[src/rtl/maf_t5_norm_if.sv]
// Bundle interface between T4_3, the normalization stage and the rounder.
// slave: the normalization stage; master: the surrounding pipeline.
interface maf_t5_norm_if;
  logic        in_valid;
  logic        in_ready;
  logic [73:0] p_reg;
  logic [9:0]  sh_num;
  logic [1:0]  esh;
  logic [1:0]  revi;
  logic [11:0] e_in;
  logic        s2;
  logic        s2h;
  logic [2:0]  cont;
  logic        out_valid;
  logic        out_ready;
  logic [52:0] mant_o;
  logic [1:0]  grd_o;
  logic [1:0]  stk_o;
  logic [1:0]  zero_o;
  logic [1:0]  nerr_o;
  logic [11:0] e_o;
  logic        s2_o;
  logic        s2h_o;
  logic [2:0]  cont_o;

  modport slave (
    input  in_valid, p_reg, sh_num, esh, revi, e_in, s2, s2h, cont, out_ready,
    output in_ready, out_valid, mant_o, grd_o, stk_o, zero_o, nerr_o, e_o, s2_o, s2h_o, cont_o
  );

  modport master (
    output in_valid, p_reg, sh_num, esh, revi, e_in, s2, s2h, cont, out_ready,
    input  in_ready, out_valid, mant_o, grd_o, stk_o, zero_o, nerr_o, e_o, s2_o, s2h_o, cont_o
  );
endinterface

[src/rtl/maf_t5_norm.sv]
// MAF normalization stage: capture (A) then per-lane left shift (B), valid/ready pipelined.
// Define MAF_NORM_STICKY_EN to build guard/sticky outputs; otherwise they are tied to 0.
module maf_t5_norm (
  input  logic               clk,
  input  logic               rst,
  maf_t5_norm_if.slave       bus_io
);

  logic        va_q, va_d, vb_q, vb_d;
  logic        b_load, a_take;

  logic [73:0] p_a_q;
  logic [9:0]  sh_a_q;
  logic [1:0]  esh_a_q, revi_a_q;
  logic [11:0] e_a_q;
  logic        s2_a_q, s2h_a_q;
  logic [2:0]  cont_a_q;

  logic [52:0] mant_q, mant_d;
  logic [1:0]  grd_q, grd_d, stk_q, stk_d, zero_q, zero_d, nerr_q, nerr_d;
  logic [11:0] e_q;
  logic        s2_q, s2h_q;
  logic [2:0]  cont_q;

  logic        dual;
  logic [6:0]  amt_s;
  logic [5:0]  amt_h, amt_l;
  logic [73:0] sh_s;
  logic [36:0] sh_h, sh_l;

  assign b_load = !vb_q || bus_io.out_ready;
  assign bus_io.in_ready = !va_q || b_load;
  assign a_take = bus_io.in_valid && bus_io.in_ready;

  always_comb begin
    va_d = va_q;
    if (b_load) va_d = 1'b0;
    if (a_take) va_d = 1'b1;
    vb_d = b_load ? va_q : vb_q;
  end

  // Lane shifters; dual lanes are shifted as separate 37-bit words so nothing crosses over.
  always_comb begin
    dual  = !cont_a_q[1] && cont_a_q[0];
    amt_s = {1'b0, (esh_a_q[0] ? sh_a_q[5:0] : 6'd0)} + {6'd0, revi_a_q[0]};
    amt_h = {1'b0, (esh_a_q[1] ? sh_a_q[9:5] : 5'd0)} + {5'd0, revi_a_q[1]};
    amt_l = {1'b0, (esh_a_q[0] ? sh_a_q[4:0] : 5'd0)} + {5'd0, revi_a_q[0]};
    sh_s  = p_a_q << amt_s;
    sh_h  = p_a_q[73:37] << amt_h;
    sh_l  = p_a_q[36:0] << amt_l;

    mant_d = '0;
    zero_d = '0;
    nerr_d = '0;
    grd_d  = '0;
    stk_d  = '0;
    if (dual) begin
      mant_d = {5'd0, sh_h[36:13], sh_l[36:13]};
      zero_d = {~|sh_h, ~|sh_l};
      nerr_d = {(|sh_h) && !sh_h[36], (|sh_l) && !sh_l[36]};
`ifdef MAF_NORM_STICKY_EN
      grd_d  = {sh_h[12], sh_l[12]};
      stk_d  = {|sh_h[11:0], |sh_l[11:0]};
`endif
    end else begin
      mant_d = sh_s[73:21];
      zero_d = {1'b0, ~|sh_s};
      nerr_d = {1'b0, (|sh_s) && !sh_s[73]};
`ifdef MAF_NORM_STICKY_EN
      grd_d  = {1'b0, sh_s[20]};
      stk_d  = {1'b0, |sh_s[19:0]};
`endif
    end
  end

  always_ff @(posedge clk or posedge rst) begin
    if (rst) begin
      va_q <= 1'b0;
      vb_q <= 1'b0;
    end else begin
      va_q <= va_d;
      vb_q <= vb_d;
    end
  end

  always_ff @(posedge clk or posedge rst) begin
    if (rst) begin
      p_a_q    <= '0;
      sh_a_q   <= '0;
      esh_a_q  <= '0;
      revi_a_q <= '0;
      e_a_q    <= '0;
      s2_a_q   <= 1'b0;
      s2h_a_q  <= 1'b0;
      cont_a_q <= '0;
    end else if (a_take) begin
      p_a_q    <= bus_io.p_reg;
      sh_a_q   <= bus_io.sh_num;
      esh_a_q  <= bus_io.esh;
      revi_a_q <= bus_io.revi;
      e_a_q    <= bus_io.e_in;
      s2_a_q   <= bus_io.s2;
      s2h_a_q  <= bus_io.s2h;
      cont_a_q <= bus_io.cont;
    end
  end

  // B data only moves when a real bundle transfers, so outputs hold while stalled.
  always_ff @(posedge clk or posedge rst) begin
    if (rst) begin
      mant_q <= '0;
      grd_q  <= '0;
      stk_q  <= '0;
      zero_q <= '0;
      nerr_q <= '0;
      e_q    <= '0;
      s2_q   <= 1'b0;
      s2h_q  <= 1'b0;
      cont_q <= '0;
    end else if (b_load && va_q) begin
      mant_q <= mant_d;
      grd_q  <= grd_d;
      stk_q  <= stk_d;
      zero_q <= zero_d;
      nerr_q <= nerr_d;
      e_q    <= e_a_q;
      s2_q   <= s2_a_q;
      s2h_q  <= s2h_a_q;
      cont_q <= cont_a_q;
    end
  end

  assign bus_io.out_valid = vb_q;
  assign bus_io.mant_o    = mant_q;
  assign bus_io.grd_o     = grd_q;
  assign bus_io.stk_o     = stk_q;
  assign bus_io.zero_o    = zero_q;
  assign bus_io.nerr_o    = nerr_q;
  assign bus_io.e_o       = e_q;
  assign bus_io.s2_o      = s2_q;
  assign bus_io.s2h_o     = s2h_q;
  assign bus_io.cont_o    = cont_q;

endmodule

[src/flat_wrapper.sv]
// flat-port wrapper written by rule: the top's interface ports become plain ports
module maf_t5_norm_flat 
  (clk, rst, bus_io_in_valid, bus_io_p_reg, bus_io_sh_num, bus_io_esh, bus_io_revi, bus_io_e_in, bus_io_s2, bus_io_s2h, bus_io_cont, bus_io_out_ready, bus_io_in_ready, bus_io_out_valid, bus_io_mant_o, bus_io_grd_o, bus_io_stk_o, bus_io_zero_o, bus_io_nerr_o, bus_io_e_o, bus_io_s2_o, bus_io_s2h_o, bus_io_cont_o);
  maf_t5_norm_if bus_io_i ();
  input  logic clk;
  input  logic rst;
  input wire logic [$bits(bus_io_i.in_valid)-1:0] bus_io_in_valid;
  input wire logic [$bits(bus_io_i.p_reg)-1:0] bus_io_p_reg;
  input wire logic [$bits(bus_io_i.sh_num)-1:0] bus_io_sh_num;
  input wire logic [$bits(bus_io_i.esh)-1:0] bus_io_esh;
  input wire logic [$bits(bus_io_i.revi)-1:0] bus_io_revi;
  input wire logic [$bits(bus_io_i.e_in)-1:0] bus_io_e_in;
  input wire logic [$bits(bus_io_i.s2)-1:0] bus_io_s2;
  input wire logic [$bits(bus_io_i.s2h)-1:0] bus_io_s2h;
  input wire logic [$bits(bus_io_i.cont)-1:0] bus_io_cont;
  input wire logic [$bits(bus_io_i.out_ready)-1:0] bus_io_out_ready;
  output wire logic [$bits(bus_io_i.in_ready)-1:0] bus_io_in_ready;
  output wire logic [$bits(bus_io_i.out_valid)-1:0] bus_io_out_valid;
  output wire logic [$bits(bus_io_i.mant_o)-1:0] bus_io_mant_o;
  output wire logic [$bits(bus_io_i.grd_o)-1:0] bus_io_grd_o;
  output wire logic [$bits(bus_io_i.stk_o)-1:0] bus_io_stk_o;
  output wire logic [$bits(bus_io_i.zero_o)-1:0] bus_io_zero_o;
  output wire logic [$bits(bus_io_i.nerr_o)-1:0] bus_io_nerr_o;
  output wire logic [$bits(bus_io_i.e_o)-1:0] bus_io_e_o;
  output wire logic [$bits(bus_io_i.s2_o)-1:0] bus_io_s2_o;
  output wire logic [$bits(bus_io_i.s2h_o)-1:0] bus_io_s2h_o;
  output wire logic [$bits(bus_io_i.cont_o)-1:0] bus_io_cont_o;
  assign bus_io_i.in_valid = bus_io_in_valid;
  assign bus_io_i.p_reg = bus_io_p_reg;
  assign bus_io_i.sh_num = bus_io_sh_num;
  assign bus_io_i.esh = bus_io_esh;
  assign bus_io_i.revi = bus_io_revi;
  assign bus_io_i.e_in = bus_io_e_in;
  assign bus_io_i.s2 = bus_io_s2;
  assign bus_io_i.s2h = bus_io_s2h;
  assign bus_io_i.cont = bus_io_cont;
  assign bus_io_i.out_ready = bus_io_out_ready;
  assign bus_io_in_ready = bus_io_i.in_ready;
  assign bus_io_out_valid = bus_io_i.out_valid;
  assign bus_io_mant_o = bus_io_i.mant_o;
  assign bus_io_grd_o = bus_io_i.grd_o;
  assign bus_io_stk_o = bus_io_i.stk_o;
  assign bus_io_zero_o = bus_io_i.zero_o;
  assign bus_io_nerr_o = bus_io_i.nerr_o;
  assign bus_io_e_o = bus_io_i.e_o;
  assign bus_io_s2_o = bus_io_i.s2_o;
  assign bus_io_s2h_o = bus_io_i.s2h_o;
  assign bus_io_cont_o = bus_io_i.cont_o;
  maf_t5_norm u_core (.clk(clk), .rst(rst), .bus_io(bus_io_i));
endmodule
[config.mk]
export PLATFORM = ihp-sg13g2
export DESIGN_NAME = maf_t5_norm_flat
export DESIGN_NICKNAME = d
export VERILOG_FILES = /design/src/rtl/maf_t5_norm_if.sv /design/src/rtl/maf_t5_norm.sv /design/src/flat_wrapper.sv
export SDC_FILE = /design/constraint.sdc
export NUM_CORES = 1
export LEC_CHECK = 0
export ABC_AREA = 1
export BUFFER_PORTS_ARGS = -buffer_cell sg13g2_buf_2
export CAP_MARGIN = 5
export CORE_MARGIN = 22
export CORE_UTILIZATION = 45
export DETAILED_ROUTE_END_ITERATION = 10
export PLACE_DENSITY = 0.65
export SETUP_SLACK_MARGIN = 0.15
export SYNTH_ARGS = -nofsm -noshare
export SYNTH_HDL_FRONTEND = slang
export SYNTH_SLANG_ARGS = --single-unit
[constraint.sdc]
create_clock -name clk -period 9.4 [get_ports clk]
set_input_delay 1.88 -clock clk [delete_from_list [all_inputs] [get_ports clk]]
set_output_delay 1.88 -clock clk [all_outputs]
set_load 0.02 [all_outputs]
[ihp-sg13g2_excerpts/config.mk]
# Some lines of ihp-sg13g2/config.mk
# A value set with ?= is a default, which the design's own settings replace.
export DONT_USE_CELLS += \
sg13g2_lgcp_1 \
sg13g2_sighold \
sg13g2_slgcp_1 \
sg13g2_dfrbp_2
export CORE_MARGIN ?= 17.5
export PLACE_DENSITY ?= 0.65
export MIN_ROUTING_LAYER    ?= Metal2
export MAX_ROUTING_LAYER    ?= Metal5
[ihp-sg13g2_excerpts/tech.lef]
# Some lines of ihp-sg13g2/lef/sg13g2_tech.lef
LAYER Metal1
  TYPE ROUTING ;
  DIRECTION HORIZONTAL ;
  PITCH 0.42 ;
  WIDTH 0.16 ;
END Metal1
LAYER Metal2
  TYPE ROUTING ;
  DIRECTION VERTICAL ;
  PITCH 0.48 ;
  WIDTH 0.20 ;
END Metal2
LAYER Metal3
  TYPE ROUTING ;
  DIRECTION HORIZONTAL ;
  PITCH 0.42 ;
  WIDTH 0.20 ;
END Metal3
LAYER Metal4
  TYPE ROUTING ;
  DIRECTION VERTICAL ;
  PITCH 0.48 ;
  WIDTH 0.20 ;
END Metal4
LAYER Metal5
  TYPE ROUTING ;
  DIRECTION HORIZONTAL ;
  PITCH 0.42 ;
  WIDTH 0.20 ;
END Metal5
# Some lines of ihp-sg13g2/lef/sg13g2_stdcell.lef
SITE CoreSite
  CLASS CORE ;
  SIZE 0.48 BY 3.78 ;
END CoreSite
[ihp-sg13g2_excerpts/setRC.tcl]
# Some lines of ihp-sg13g2/setRC.tcl
# kohm/um and pF/um, for estimates until the routed wires are extracted.
set_layer_rc -layer Metal2 -resistance 2.53519E-03 -capacitance 1.69121E-04
set_layer_rc -layer Metal3 -resistance 1.54329E-03 -capacitance 1.82832E-04
set_layer_rc -layer Metal4 -resistance 6.31424E-04 -capacitance 1.66454E-04
set_layer_rc -layer Metal5 -resistance 6.84051E-04 -capacitance 8.57431E-05
set_wire_rc -signal -resistance 2.07259E-03 -capacitance 1.73072E-04
set_wire_rc -clock -resistance 2.48603E-03 -capacitance 1.44812E-04
[ihp-sg13g2_excerpts/cells.lib]
/* Parts of the Liberty data used for synthesis and timing (excerpt, values as in the source). It
   holds, for a selection of cell families, the type with the most instances after synthesis of run
   1. It also covers part of the worst setup path after synthesis of run 1. Some of that path's arcs
   have their delay table, in full. The other tables are samples, cut to their first index points.
   Everything else is left out. */
/* ihp-sg13g2/lib/sg13g2_stdcell_typ_1p20V_25C.lib */
library (sg13g2_stdcell_typ_1p20V_25C) {
  delay_model : table_lookup;
  capacitive_load_unit (1,pf);
  leakage_power_unit : "1pW";
  time_unit : "1ns";
  voltage_unit : "1V";
  nom_temperature : 25;
  nom_voltage : 1.2;
  operating_conditions (sg13g2_stdcell_typ_1p20V_25C) {
    process : 1;
    temperature : 25;
    voltage : 1.2;
  }
  power_lut_template (POWER_7x7ds1) {
    variable_1 : input_transition_time;
    variable_2 : total_output_net_capacitance;
  }
  lu_table_template (TIMING_DELAY_7x7ds1) {
    variable_1 : input_net_transition;
    variable_2 : total_output_net_capacitance;
  }
  power_lut_template (passive_POWER_7x1ds1) {
    variable_1 : input_transition_time;
  }
  cell (sg13g2_a21oi_1) {
    area : 9.072;
    cell_leakage_power : 114.477;
    pin (Y) {
      direction : "output";
      function : "!((A1*A2)+B1)";
      max_capacitance : 0.3;
    }
    pin (A1) {
      direction : "input";
      capacitance : 0.00301392;
    }
    pin (A2) {
      direction : "input";
      capacitance : 0.00304949;
    }
    pin (B1) {
      direction : "input";
      capacitance : 0.00287829;
    }
  }
  cell (sg13g2_dfrbpq_1) {
    area : 48.9888;
    cell_leakage_power : 510.516;
    pin (Q) {
      direction : "output";
      function : "IQ";
      max_capacitance : 0.3;
    }
    pin (CLK) {
      direction : "input";
      capacitance : 0.00276968;
      internal_power () {
        rise_power (passive_POWER_7x1ds1) {
          index_1 ("0.0186, 0.0966");
          values ( \
            "0.0110468, 0.0106605" \
          );
        }
      }
    }
    pin (D) {
      direction : "input";
      capacitance : 0.00141962;
    }
    pin (RESET_B) {
      direction : "input";
      capacitance : 0.00508666;
    }
    ff (IQ,IQN) {
      clear : "RESET_B'";
      clocked_on : "CLK";
      next_state : "D";
    }
  }
  cell (sg13g2_inv_1) {
    area : 5.4432;
    pin (Y) {
      direction : "output";
      function : "!(A)";
      max_capacitance : 0.3;
      timing () {
        related_pin : "A";
        timing_sense : negative_unate;
        timing_type : combinational;
        cell_rise (TIMING_DELAY_7x7ds1) {
          index_1 ("0.0186, 0.0966, 0.174, 0.3294, 0.6408, 1.263, 2.5074");
          index_2 ("0.001, 0.0234, 0.039, 0.0648, 0.108, 0.18, 0.3");
          values ( \
            "0.0205647, 0.0848969, 0.128137, 0.199515, 0.318905, 0.518173, 0.849492", \
            "0.0398334, 0.127379, 0.172342, 0.243951, 0.363448, 0.563548, 0.894211", \
            "0.0494593, 0.16103, 0.211237, 0.285953, 0.405855, 0.604919, 0.93662", \
            "0.06145, 0.213087, 0.276414, 0.363301, 0.491278, 0.693125, 1.02497", \
            "0.0755205, 0.288689, 0.374069, 0.487653, 0.64212, 0.86334, 1.20383", \
            "0.0904964, 0.386189, 0.508826, 0.663145, 0.869187, 1.1435, 1.52963", \
            "0.103076, 0.507299, 0.680755, 0.904929, 1.19043, 1.56201, 2.05537" \
          );
        }
      }
    }
    pin (A) {
      direction : "input";
      capacitance : 0.00286745;
    }
  }
  cell (sg13g2_nand2_1) {
    area : 7.2576;
    cell_leakage_power : 81.2456;
    pin (Y) {
      direction : "output";
      function : "!(A*B)";
      max_capacitance : 0.3;
      internal_power () {
        related_pin : "B";
        rise_power (POWER_7x7ds1) {
          index_1 ("0.0186, 0.0966");
          index_2 ("0.001, 0.0234, 0.039");
          values ( \
            "0.00191815, 0.00206323, 0.00203896", \
            "0.00176814, 0.00192937, 0.00193448" \
          );
        }
      }
    }
    pin (A) {
      direction : "input";
      capacitance : 0.00288593;
    }
    pin (B) {
      direction : "input";
      capacitance : 0.00297812;
    }
  }
  cell (sg13g2_nand3_1) {
    area : 9.072;
    pin (Y) {
      direction : "output";
      function : "!(A*B*C)";
      max_capacitance : 0.3;
      timing () {
        related_pin : "A";
        timing_sense : negative_unate;
        timing_type : combinational;
        cell_fall (TIMING_DELAY_7x7ds1) {
          index_1 ("0.0186, 0.0966, 0.174, 0.3294, 0.6408, 1.263, 2.5074");
          index_2 ("0.001, 0.0234, 0.039, 0.0648, 0.108, 0.18, 0.3");
          values ( \
            "0.0439296, 0.180243, 0.273306, 0.426913, 0.684112, 1.11264, 1.82685", \
            "0.0694206, 0.217081, 0.310674, 0.464647, 0.722055, 1.15111, 1.86538", \
            "0.0856332, 0.252329, 0.347774, 0.502035, 0.759518, 1.18809, 1.90242", \
            "0.108146, 0.311207, 0.416124, 0.575859, 0.834069, 1.2623, 1.97746", \
            "0.140848, 0.401689, 0.527262, 0.708536, 0.98259, 1.41476, 2.12781", \
            "0.187646, 0.531913, 0.692326, 0.915855, 1.23504, 1.70455, 2.43509", \
            "0.254861, 0.712685, 0.926169, 1.21319, 1.61689, 2.17871, 2.99382" \
          );
        }
      }
    }
    pin (A) {
      direction : "input";
      capacitance : 0.00287977;
    }
    pin (B) {
      direction : "input";
      capacitance : 0.00300949;
    }
    pin (C) {
      direction : "input";
      capacitance : 0.00297917;
    }
  }
  cell (sg13g2_nor2_1) {
    area : 7.2576;
    cell_leakage_power : 82.9235;
    pin (Y) {
      direction : "output";
      function : "!(A+B)";
      max_capacitance : 0.3;
    }
    pin (A) {
      direction : "input";
      capacitance : 0.00304068;
    }
    pin (B) {
      direction : "input";
      capacitance : 0.00291906;
    }
  }
  cell (sg13g2_o21ai_1) {
    area : 9.072;
    cell_leakage_power : 126.64;
    pin (Y) {
      direction : "output";
      function : "!((A1+A2)*B1)";
      max_capacitance : 0.3;
    }
    pin (A1) {
      direction : "input";
      capacitance : 0.00337155;
    }
    pin (A2) {
      direction : "input";
      capacitance : 0.0033406;
    }
    pin (B1) {
      direction : "input";
      capacitance : 0.00320963;
    }
  }
}
The excerpt's cells in the synthesized netlist of run 1
- instances and area (cell ; count ; total area (sq um)):
    nand2_1 ; 739 ; 5363.4
    nand3_1 ; 435 ; 3946.3
    o21ai_1 ; 199 ; 1805.3
    nor2_1 ; 183 ; 1328.1
    dfrbpq_1 ; 181 ; 8867.0
    a21oi_1 ; 142 ; 1288.2
    inv_1 ; 140 ; 762.0
    other types (26) ; 405 ; 5374.7
    all cells ; 2424 ; 28735.1

Worst setup path after synthesis of run 1, arc by arc
Ideal clock, no wire load.
- path type: in2out
- input arrival: 1.8800 ns
- arcs (cell ; pins ; edge in and out ; input transition (ns) ; fanout ; load capacitance (pF) ; cell delay (ns)):
    inv_1 ; A to Y ; fall to rise ; 0.0000 ; 2 ; 0.0058 ; 0.0287
    nand3_1 ; A to Y ; rise to fall ; 0.0281 ; 3 ; 0.0257 ; 0.1985
- arrival time: 2.1072 ns
- required time: 7.5200 ns
- slack: 5.4128 ns

==> metrics.cfg, run 1 <==
[synthesis]
netlist_instances = 2424
synth_top_area_cell = dfrbpq_1
netlist-cell-type-count = 33
ys_seq_area_share_pct = 30.9
yosysWarnings = 1
syn_area_um2 = 28700
synth_top_area_share_pct = 30.9
synth_top_cells_by_area = dfrbpq_1 (31%), nand2_1 (19%), nand3_1 (14%)
ys_ff_latch = 181
syn_area_per_cell_um2 = 11.9

[power]
seqPwrFrac_pct = 35.1
switching_share_pct = 39.4
p_per_area_nw_per_um2 = 126
p_int_mw = 2.36
p_comb_share_pct = 45.0
ir_worst_vdd_mv = 6.27
p_leak_nw = 2100
clkPwrFrac_pct = 19.9
power.switching_mw = 1.54
power_mw = 3.90

[timing]
finalClockSkew_ns = 0.0116
fin_crit_sh_pct = 43.6
tightest_slew_ns = 0.506
drv_fanout = 1
max_freq_mhz = 244
setup_viol = 0
slew_headroom_pct = 79.8
fin_tns_setup_ns = 0
hold_viol = 0
rsz0062_at_grt = no
maxSlewViolCount = 0
finalCriticalPeriod_ns = 4.10
holdWs_ns = 0.290

[setup_path]
rrSetupSlack_ns = 5.96
path_class = in2out
reg2reg_from = u_core.sh_a_q[5]$_DFFE_PP0P_
crit_required_ns = 7.52
crit_start = bus_io_out_ready
end_kind = output pin
worst_r2r_endpoint = u_core.bus_io.nerr_o[1]$_DFFE_PP0P_
critPathMaxFanout = 3
arrival_ns = 2.22
critPathLaunchType = primary input
r2r_cells = 24
endpoint = bus_io_in_ready

[layout]
final_util_pct = 49.2
final_net_count = 2838
fillers = 4085
layout-drive-gt1-share_pct = 10.3
num_antenna_cells = 0
area_delta_synth_final_pct = 7.84
instances_no_fill = 2738

[global_route]
track_usage_pct = 10.9
grt_pass1_vias = 17000
gr-total-overflow = 0
grt_pass1_wl_um = 113000
grt_max_degree = 17
antenna_found_initial = 0

[die]
die_w_um = 297
die_area_um2 = 88000
io_pins = 189
coreArea_um2 = 63000
start_util_pct = 45.6
chipHeight_um = 297
nWellTaps = 0
row_count = 66

[place]
gp_congestion = 0.576
hpwl_um = 63200
port-buffer-count = 184
placedCellCount = 2678

[detailed_routing]
remaining_drc_errors = 0
firstDrtPassIters = 5
vias = 17100
drt_first_iter_violations = 1156
wire_per_inst_um = 27.2
wirelength_um = 74500
viasPerCell = 6.23
drtAntennaViolNets = 0

[clock_tree]
cts_buffer_depth = 3
cts-root-buf = buf_8
cts.clk_slew.worst_paths_ns = 0.03
clock_sinks = 181
cts_tree = done
cts_setup_buffers = 0
cts_resized = 0
cts_max_level = 5
ctsHoldBuffers = 0
cts_made_buffers = 49
insertion_delay_ns = 0.39

[status]
violations = fanout limit
status = complete, but fails checks

[hold_path]
hold_class = reg2reg
hold_depth = 2

[run]
drv_cap = 0

==> cell usage in the layout, fill, tap and decap left out, types with 2 or more instances in the layout <==
| cell | instances |
|---|---|
| nand2_1 | 739 |
| nand3_1 | 435 |
| buf_1 | 258 |
| o21ai_1 | 199 |
| buf_2 | 184 |
| nor2_1 | 183 |
| dfrbpq_1 | 181 |
| inv_1 | 151 |
| a21oi_1 | 142 |
| nand2b_1 | 39 |
| a22oi_1 | 36 |
| mux2_1 | 33 |
| buf_8 | 33 |
| nand2_2 | 20 |
| buf_16 | 16 |
| nor2b_1 | 15 |
| a21o_1 | 13 |
| nor3_1 | 11 |
| nor2_2 | 10 |
| and2_1 | 8 |
| inv_2 | 5 |
| a21oi_2 | 4 |
| nand3b_1 | 4 |
| tielo | 4 |
| inv_4 | 3 |
| nor2b_2 | 3 |
| inv_8 | 2 |
| nand4_1 | 2 |
| nor4_1 | 2 |
==> cell families (layout without fill, tap and decap cells) <==
logic type,Yosys count,count (layout),synth area share [%]
flip-flops,181,181,30.9
XOR/XNOR,1,1,0.0505
AO/OA/AOI/OAI,394,394,12.9
AND/OR/NAND/NOR,1473,1473,41.1
buffers and inverters,341,652,13.0
multiplexers,33,33,2.08
other,1,4,0.0253
==> layer usage <==
| metal | global-route usage (%) | up-vias | routed length (µm) |
|---|---|---|---|
| Metal3 | 19.3 | 538 | 36600 |
| Metal2 | 24.6 | 7786 | 34600 |
| Metal5 | 0 | - | 70 |
| Metal4 | 0.204 | 11 | 3280 |
| Metal1 | - | 8715 | - |
==> state kept, by name, indices dropped and copies added (netlist names) <==
signal                   flops
u_core.e_a_q                12
u_core.bus_io.cont_o         3
u_core.cont_a_q              3
u_core.sh_a_q               10
u_core.bus_io.e_o           12
u_core.bus_io.mant_o        53
u_core.bus_io.out_valid      1
u_core.s2_a_q                1
u_core.bus_io.s2h_o          1
u_core.s2h_a_q               1
u_core.va_q                  1
u_core.p_a_q                74
u_core.bus_io.zero_o         2
u_core.bus_io.s2_o           1
u_core.esh_a_q               2
u_core.revi_a_q              2
u_core.bus_io.nerr_o         2
==> Yosys cell counts <==
cell type / instances
mux2_1: 33
inv_2: 5
tielo: 1
nand3_1: 435
o21ai_1: 199
nor2_2: 10
dfrbpq_1: 181
nor3_2: 1
nor3_1: 11
a22oi_1: 36
buf_8: 49
nand2b_1: 39
nor2b_1: 15
buf_1: 58
nor2b_2: 3
nor4_1: 2
a21o_1: 13
nand4_1: 2
nand2_1: 739
buf_4: 52
xnor2_1: 1
buf_2: 25
a21oi_1: 142
nor2_1: 183
buf_16: 7
nand2_2: 20
a21oi_2: 4
nand3b_1: 4
inv_4: 3
inv_8: 2
and2_1: 8
inv_1: 140
nor4_2: 1
==> stage by stage <==
step	setup slack [ns]	cell area, µm²
detailed placement	5.29	29400
finish	5.30	31000
CTS	5.29	31000
global placement	5.30	29400
global route	5.28	31000
floorplan	4.24	28800
==> power groups by stage <==
stage	registers [mW]	clock network [mW]	logic, mW
floorplan	1.44	0	1.22
global placement	1.38	0	1.70
detailed placement	1.38	0	1.72
CTS	1.37	0.784	1.72
global route	1.39	0.817	1.93
finish	1.37	0.774	1.76
==> area by class of cell <==
type / instances / area, µm² / area share, %
clock buffers: 49 / 1500 / 4.85
tie cells: 4 / 29.0 / 0.0937
inverters: 150 / 867 / 2.80
flip-flops and latches: 181 / 8870 / 28.6
clock inverters: 11 / 59.9 / 0.193
multi-input cells: 1901 / 16100 / 52.0
repair buffers: 442 / 3540 / 11.4
==> worst min path at each step <==
| stage | from | endpoint | slack (ns) |
|---|---|---|---|
| floorplan | u_core.cont_a_q[2]$_DFFE_PP0P_ | u_core.cont_a_q[2]$_DFFE_PP0P_ | 0.27 |
| global placement | u_core.bus_io.e_o[6]$_DFFE_PP0P_ | u_core.bus_io.e_o[6]$_DFFE_PP0P_ | 0.28 |
| detailed placement | u_core.bus_io.e_o[5]$_DFFE_PP0P_ | u_core.bus_io.e_o[5]$_DFFE_PP0P_ | 0.28 |
| CTS | u_core.e_a_q[5]$_DFFE_PP0P_ | u_core.bus_io.e_o[5]$_DFFE_PP0P_ | 0.28 |
| global route | u_core.e_a_q[5]$_DFFE_PP0P_ | u_core.bus_io.e_o[5]$_DFFE_PP0P_ | 0.30 |
| finish | u_core.bus_io.cont_o[2]$_DFFE_PP0P_ | u_core.bus_io.cont_o[2]$_DFFE_PP0P_ | 0.29 |
==> critical path, cell delays in order <==
cell and delay (ns):
buf_2 0.06, inv_1 0.04, nand3_1 0.11, buf_2 0.13
Note: power is estimated with default switching activity, not from simulation.
==> run 2: changes to the inputs <==
==> constraint.sdc (replaced) <==
create_clock -name clk -period 4.2 [get_ports clk]
set_input_delay 0.84 -clock clk [delete_from_list [all_inputs] [get_ports clk]]
set_output_delay 0.84 -clock clk [all_outputs]
set_load 0.02 [all_outputs]
==> run 2 against run 1 <==
  * The run still ends with fanout limit unresolved
  * Cell count up 0.18%
  * Clock power up 120%
  * Die area unchanged
  * Highest routed layer unchanged
  * Critical path depth up 18
  * Sequential cell count unchanged
==> metrics.cfg, run 2 (same netlist as run 1, synthesis figures left out) <==
[place]
hpwl_um = 64900
place_area_um2 = 29500
pre_cts_ws_ns = 1.16
port-buffer-count = 184
gp_congestion = 0.571

[detailed_routing]
wirelength_um = 76800
wl_metal3_um = 37800
wire_per_inst_um = 28.0
drtAntennaViolNets = 0
remaining_drc_errors = 0
viasPerCell = 6.25
drt_first_iter_violations = 1188
drt-metal2-wl_um = 35300
firstDrtPassIters = 5
vias = 17200
metal4_length_um = 3570

[timing]
hold_viol = 0
slew_headroom_pct = 79.6
holdWs_ns = 0.288
finalCriticalPeriod_ns = 3.10
fin_crit_sh_pct = 73.8
setup_slack_ns = 1.10
maxSlewViolCount = 0
max_freq_mhz = 323
tightest_slew_ns = 0.512
rsz0062_at_grt = no
finalClockSkew_ns = 0.0219
fin_tns_setup_ns = 0
setup_viol = 0
drv_fanout = 1

[setup_path]
critPathMaxFanout = 8
arrival_ns = 3.38
critPathLaunchType = flip-flop
crit_required_ns = 4.48
path_class = reg2reg
end_kind = flip-flop

[clock_tree]
cts_tree = done
cts_resized = 0
cts_made_buffers = 49
cts_setup_buffers = 0
cts_max_level = 5
cts_buffer_depth = 3
clock_sinks = 181
insertion_delay_ns = 0.40
cts.clk_slew.worst_paths_ns = 0.03
ctsHoldBuffers = 0
cts-root-buf = buf_8

[layout]
design_area_um2 = 31000
final_common_cell = nand2_1
final_net_count = 2843
largest_reg_flops = 74
fillers = 4001
num_antenna_cells = 0
layout-drive-gt1-share_pct = 10.5
final_cell_mix = nand2_1 (739), nand3_1 (435), buf_1 (259), o21ai_1 (199), buf_2 (188)
regMostFlops = u_core.p_a_q
area_delta_synth_final_pct = 7.99

[die]
nWellTaps = 0
chipHeight_um = 297
die_area_um2 = 88000
die_w_um = 297
coreArea_um2 = 63000
row_count = 66
io_pins = 189
start_util_pct = 45.6

[global_route]
antenna_found_initial = 0
grt_max_degree = 17
track_usage_pct = 11.3
grt_pass1_wl_um = 117000
gr-total-overflow = 0
grt_pass1_vias = 17300

[status]
status = complete, but fails checks
violations = fanout limit

[power]
p_leak_nw = 2120
ir_worst_vdd_mv = 10.7
p_per_area_nw_per_um2 = 283
power_mw = 8.78

[hold_path]
hold_class = reg2reg

[run]
drv_cap = 0

==> run 2: final cells by class <==
| type | count | area, µm² | area share (%) |
|---|---|---|---|
| timing repair buffer | 447 | 3590 | 11.6 |
| clock buffer | 49 | 1500 | 4.85 |
| multi-input combinational | 1901 | 16100 | 51.9 |
| inverter | 150 | 869 | 2.80 |
| clock inverter | 11 | 59.9 | 0.193 |
| sequential | 181 | 8870 | 28.6 |
| tie | 4 | 29.0 | 0.0935 |
==> run 2: final timing paths <==
check / from / endpoint / slack (ns) / cells after the start
setup / recovery: u_core.esh_a_q[0]$_DFFE_PP0P_ / u_core.bus_io.zero_o[0]$_DFFE_PP0P_ / 1.10 / 22
hold / removal: u_core.bus_io.e_o[10]$_DFFE_PP0P_ / u_core.bus_io.e_o[10]$_DFFE_PP0P_ / 0.29 / 2
setup reg to reg: u_core.esh_a_q[0]$_DFFE_PP0P_ / u_core.bus_io.zero_o[0]$_DFFE_PP0P_ / 1.10 / 22
hold reg to reg: u_core.bus_io.e_o[10]$_DFFE_PP0P_ / u_core.bus_io.e_o[10]$_DFFE_PP0P_ / 0.29 / 2
max in group asynchronous: rst / u_core.p_a_q[66]$_DFFE_PP0P_ / 2.40 / 6
min in group asynchronous: rst / u_core.bus_io.mant_o[1]$_DFFE_PP0P_ / 0.73 / 2
==> run 2: worst max-delay path, stage by stage, from the launching register on <==
cell,delay [ns]
dfrbpq_1,0.26
nand3_1,0.27
nor2_2,0.14
nand2_2,0.10
nor2_2,0.11
nand3_1,0.15
nor2_1,0.36
nor2_2,0.18
buf_1,0.16
buf_1,0.18
buf_1,0.19
nand2_1,0.07
nor2b_1,0.22
nand2_1,0.10
nor2_1,0.07
nand2_1,0.07
nor2_2,0.05
nand2_1,0.06
nor2_2,0.06
nand2_2,0.07
nand2_2,0.04
nand2_2,0.05
nand2_2,0.03
==> run 2: metrics by stage <==
stage,util (%),instances
after global routing,49.3,2743
after floorplan,-,2427
after CTS,49.3,2743
after detailed placement,46.8,2683
final,49.3,2743
after global placement,46.8,2683
==> run 2: per-layer routing <==
metal   track usage, %  part of all wire (%)
Metal5               0                  0.15
Metal3            20.1                    49
Metal2            25.6                    46
Metal4           0.224                   4.7
==> run 2: where the power goes <==
| group | internal (mW) | switching [mW] |
|---|---|---|
| Combinational | 1.26 | 2.71 |
| Sequential | 2.88 | 0.184 |
| Clock | 1.14 | 0.597 |
==> run 3: changes to the inputs <==
--- a/config.mk
+++ b/config.mk
@@ -11,7 +11,7 @@
 export CORE_MARGIN = 22
 export CORE_UTILIZATION = 45
 export DETAILED_ROUTE_END_ITERATION = 10
-export PLACE_DENSITY = 0.65
+export PLACE_DENSITY = 0.67
 export SETUP_SLACK_MARGIN = 0.15
 export SYNTH_ARGS = -nofsm -noshare
 export SYNTH_HDL_FRONTEND = slang
==> constraint.sdc (replaced) <==
create_clock -name clk -period 2.48 [get_ports clk]
set_input_delay 0.496 -clock clk [delete_from_list [all_inputs] [get_ports clk]]
set_output_delay 0.496 -clock clk [all_outputs]
set_load 0.02 [all_outputs]
==> run 3 against run 2 <==
  * The flow still finishes with violations (fanout limit)
  * Non-clock buffer count grew 210
  * First-iteration DRC count up 2.7%
  * Sequential cell count is the same
  * Core utilization increased by 4.5 points
  * Die area stayed put
  * Worst setup slack worse by 0.98 ns
  * Largest cell class unchanged
==> metrics.cfg, run 3 (same netlist as run 1, synthesis figures left out) <==
[status]
status = complete, but fails checks
violations = fanout limit

[setup_path]
critPathMaxStageDelay_ns = 0.19
critPathLaunchType = flip-flop
crit_path_cell_trace = nand3_1 -> buf_8 -> o21ai_1 -> buf_2 -> buf_8 -> buf_2 -> nand2_1 -> nand2_1 -> nand2_2 -> nand3_1 -> nand3_1 -> buf_1 -> nand2_2 -> o21ai_1 -> nor2_1 -> nand3_1 -> nor2_1 -> nor2b_2 -> nand2_2 -> nand2_2 -> nand2_2 -> nand2_2
critPathMaxFanout = 7
path_class = reg2reg
path_common_cell = nand2_2
worst_r2r_endpoint = u_core.bus_io.zero_o[0]$_DFFE_PP0P_
crit_required_ns = 2.75
end_kind = flip-flop
critical_path_buf_inv_count = 5
critPathSlowestCell = dfrbpq_2
reg2reg_from = u_core.sh_a_q[0]$_DFFE_PP0P_
rrSetupSlack_ns = 0.12
r2r_cells = 22
cp_top_family = simple AND/OR/NAND/NOR gates
arrival_ns = 2.63

[clock_tree]
cts.clk_slew.worst_paths_ns = 0.03
clock_sinks = 181
cts_tree = done
cts_buffer_depth = 3
cts_made_buffers = 49
ctsHoldBuffers = 0
cts-root-buf = buf_8
insertion_delay_ns = 0.39
cts_max_level = 5

[power]
seqPwrFrac_pct = 32.6
ir_worst_vdd_mv = 10.8
p_leak_nw = 1980
power_mw = 15.9
p_int_mw = 9.72
p_per_area_nw_per_um2 = 470
p_comb_share_pct = 49.0
power.switching_mw = 6.21
switching_share_pct = 39.0
clkPwrFrac_pct = 18.4

[timing]
tightest_slew_ns = 0.311
hold_viol = 0
fin_tns_setup_ns = 0
drv_fanout = 1
finalClockSkew_ns = 0.00874
finalCriticalPeriod_ns = 2.36
slew_headroom_pct = 87.6
setup_viol = 0
rsz0062_at_grt = yes
setup_slack_ns = 0.118
fin_crit_sh_pct = 95.3
maxSlewViolCount = 0
max_freq_mhz = 423

[die]
io_pins = 189
chipHeight_um = 297
coreArea_um2 = 63000
nWellTaps = 0
die_w_um = 297
start_util_pct = 45.6
die_area_um2 = 88000
row_count = 66

[detailed_routing]
viasPerCell = 6.20
wirelength_um = 79400
drt_first_iter_violations = 1220
wire_per_inst_um = 26.9
firstDrtPassIters = 5
drtAntennaViolNets = 0
vias = 18300
metal4_length_um = 4160
drt-metal2-wl_um = 36900
wl_metal3_um = 38200
remaining_drc_errors = 0

[global_route]
grt_pass1_wl_um = 119000
track_usage_pct = 11.4
grt_pass1_vias = 17700
grt_max_degree = 17
antenna_found_initial = 0
gr-total-overflow = 0

[layout]
final_util_pct = 53.8
area_delta_synth_final_pct = 17.9
largest_reg_flops = 74
layout-drive-gt1-share_pct = 17.2
final_net_count = 3053
regMostFlops = u_core.p_a_q
final_common_cell = nand2_1
num_antenna_cells = 0
final_cell_mix = nand2_1 (693), nand3_1 (435), buf_1 (328), buf_2 (264), o21ai_1 (199)

[hold_path]
hold_depth = 3
hold_start = bus_io_p_reg[23]
hold_class = in2reg
hold_path_end = u_core.p_a_q[23]$_DFFE_PP0P_

[run]
drv_cap = 0

[place]
port-buffer-count = 184
gp_congestion = 0.595
pre_cts_ws_ns = -0.0450
hpwl_um = 66200

## run 3: cell type report
type	instances	area, µm²
Clock buffer	49	1500
Tie cell	4	29.0
Multi-Input combinational cell	1901	16400
Timing Repair Buffer	657	6130
Sequential cell	181	8880
Clock inverter	11	59.9
Fill cell	3878	29100
Inverter	150	871
## run 3: repair_timing
item                       CTS  global route
pin swaps                    4            73
setup buffers               12            49
hold endpoints to repair     0             0
gates resized for setup      9           170
setup endpoints to repair    3             6
## run 3: power groups by stage
stage	clock, mW	combinational (mW)	sequential (mW)
3_3_place_gp	0	7.03	5.22
2_1_floorplan	0	4.63	5.42
6_report	2.93	7.81	5.20
4_1_cts	2.96	7.17	5.20
3_5_place_dp	0	7.10	5.23
5_1_grt	3.09	8.49	5.27
## run 3: metrics by stage
step / hold slack, ns / instance area, µm² / instances
after CTS: 0.238 / 32800 / 2904
after global placement: 0.278 / 31100 / 2831
after global routing: 0.228 / 33900 / 2953
final: 0.283 / 33900 / 2953
after floorplan: 0.271 / 28800 / 2427
after detailed placement: 0.282 / 31100 / 2832
## run 3: how the worst max path moves through the flow
stage | cells after the start | slack, ns | end | start
finish | 22 | 0.12 | u_core.bus_io.zero_o[0]$_DFFE_PP0P_ | u_core.sh_a_q[0]$_DFFE_PP0P_
global route | 21 | -0.02 | u_core.bus_io.mant_o[22]$_DFFE_PP0P_ | u_core.sh_a_q[0]$_DFFE_PP0P_
CTS | 25 | 0.15 | u_core.bus_io.zero_o[0]$_DFFE_PP0P_ | u_core.sh_a_q[0]$_DFFE_PP0P_
detailed placement | 23 | -0.05 | u_core.bus_io.zero_o[0]$_DFFE_PP0P_ | u_core.esh_a_q[0]$_DFFE_PP0P_
global placement | 23 | -0.03 | u_core.bus_io.zero_o[0]$_DFFE_PP0P_ | u_core.esh_a_q[0]$_DFFE_PP0P_
floorplan | 1 | 0.21 | u_core.bus_io.cont_o[0]$_DFFE_PP0P_ | rst
## run 3: tightest hold or removal path: cells and delay by family
family / cells / cell delay (ns)
buf+inv: 1 / 0.06
simple gates: 1 / 0.06
compound gates: 1 / 0.03
## run 3: per-layer routing
layer   global-route usage, %  share of wire (%)
Metal2                   26.1                 46
Metal3                   20.1                 48
Metal4                 0.0973                5.2
Metal5                      0               0.18
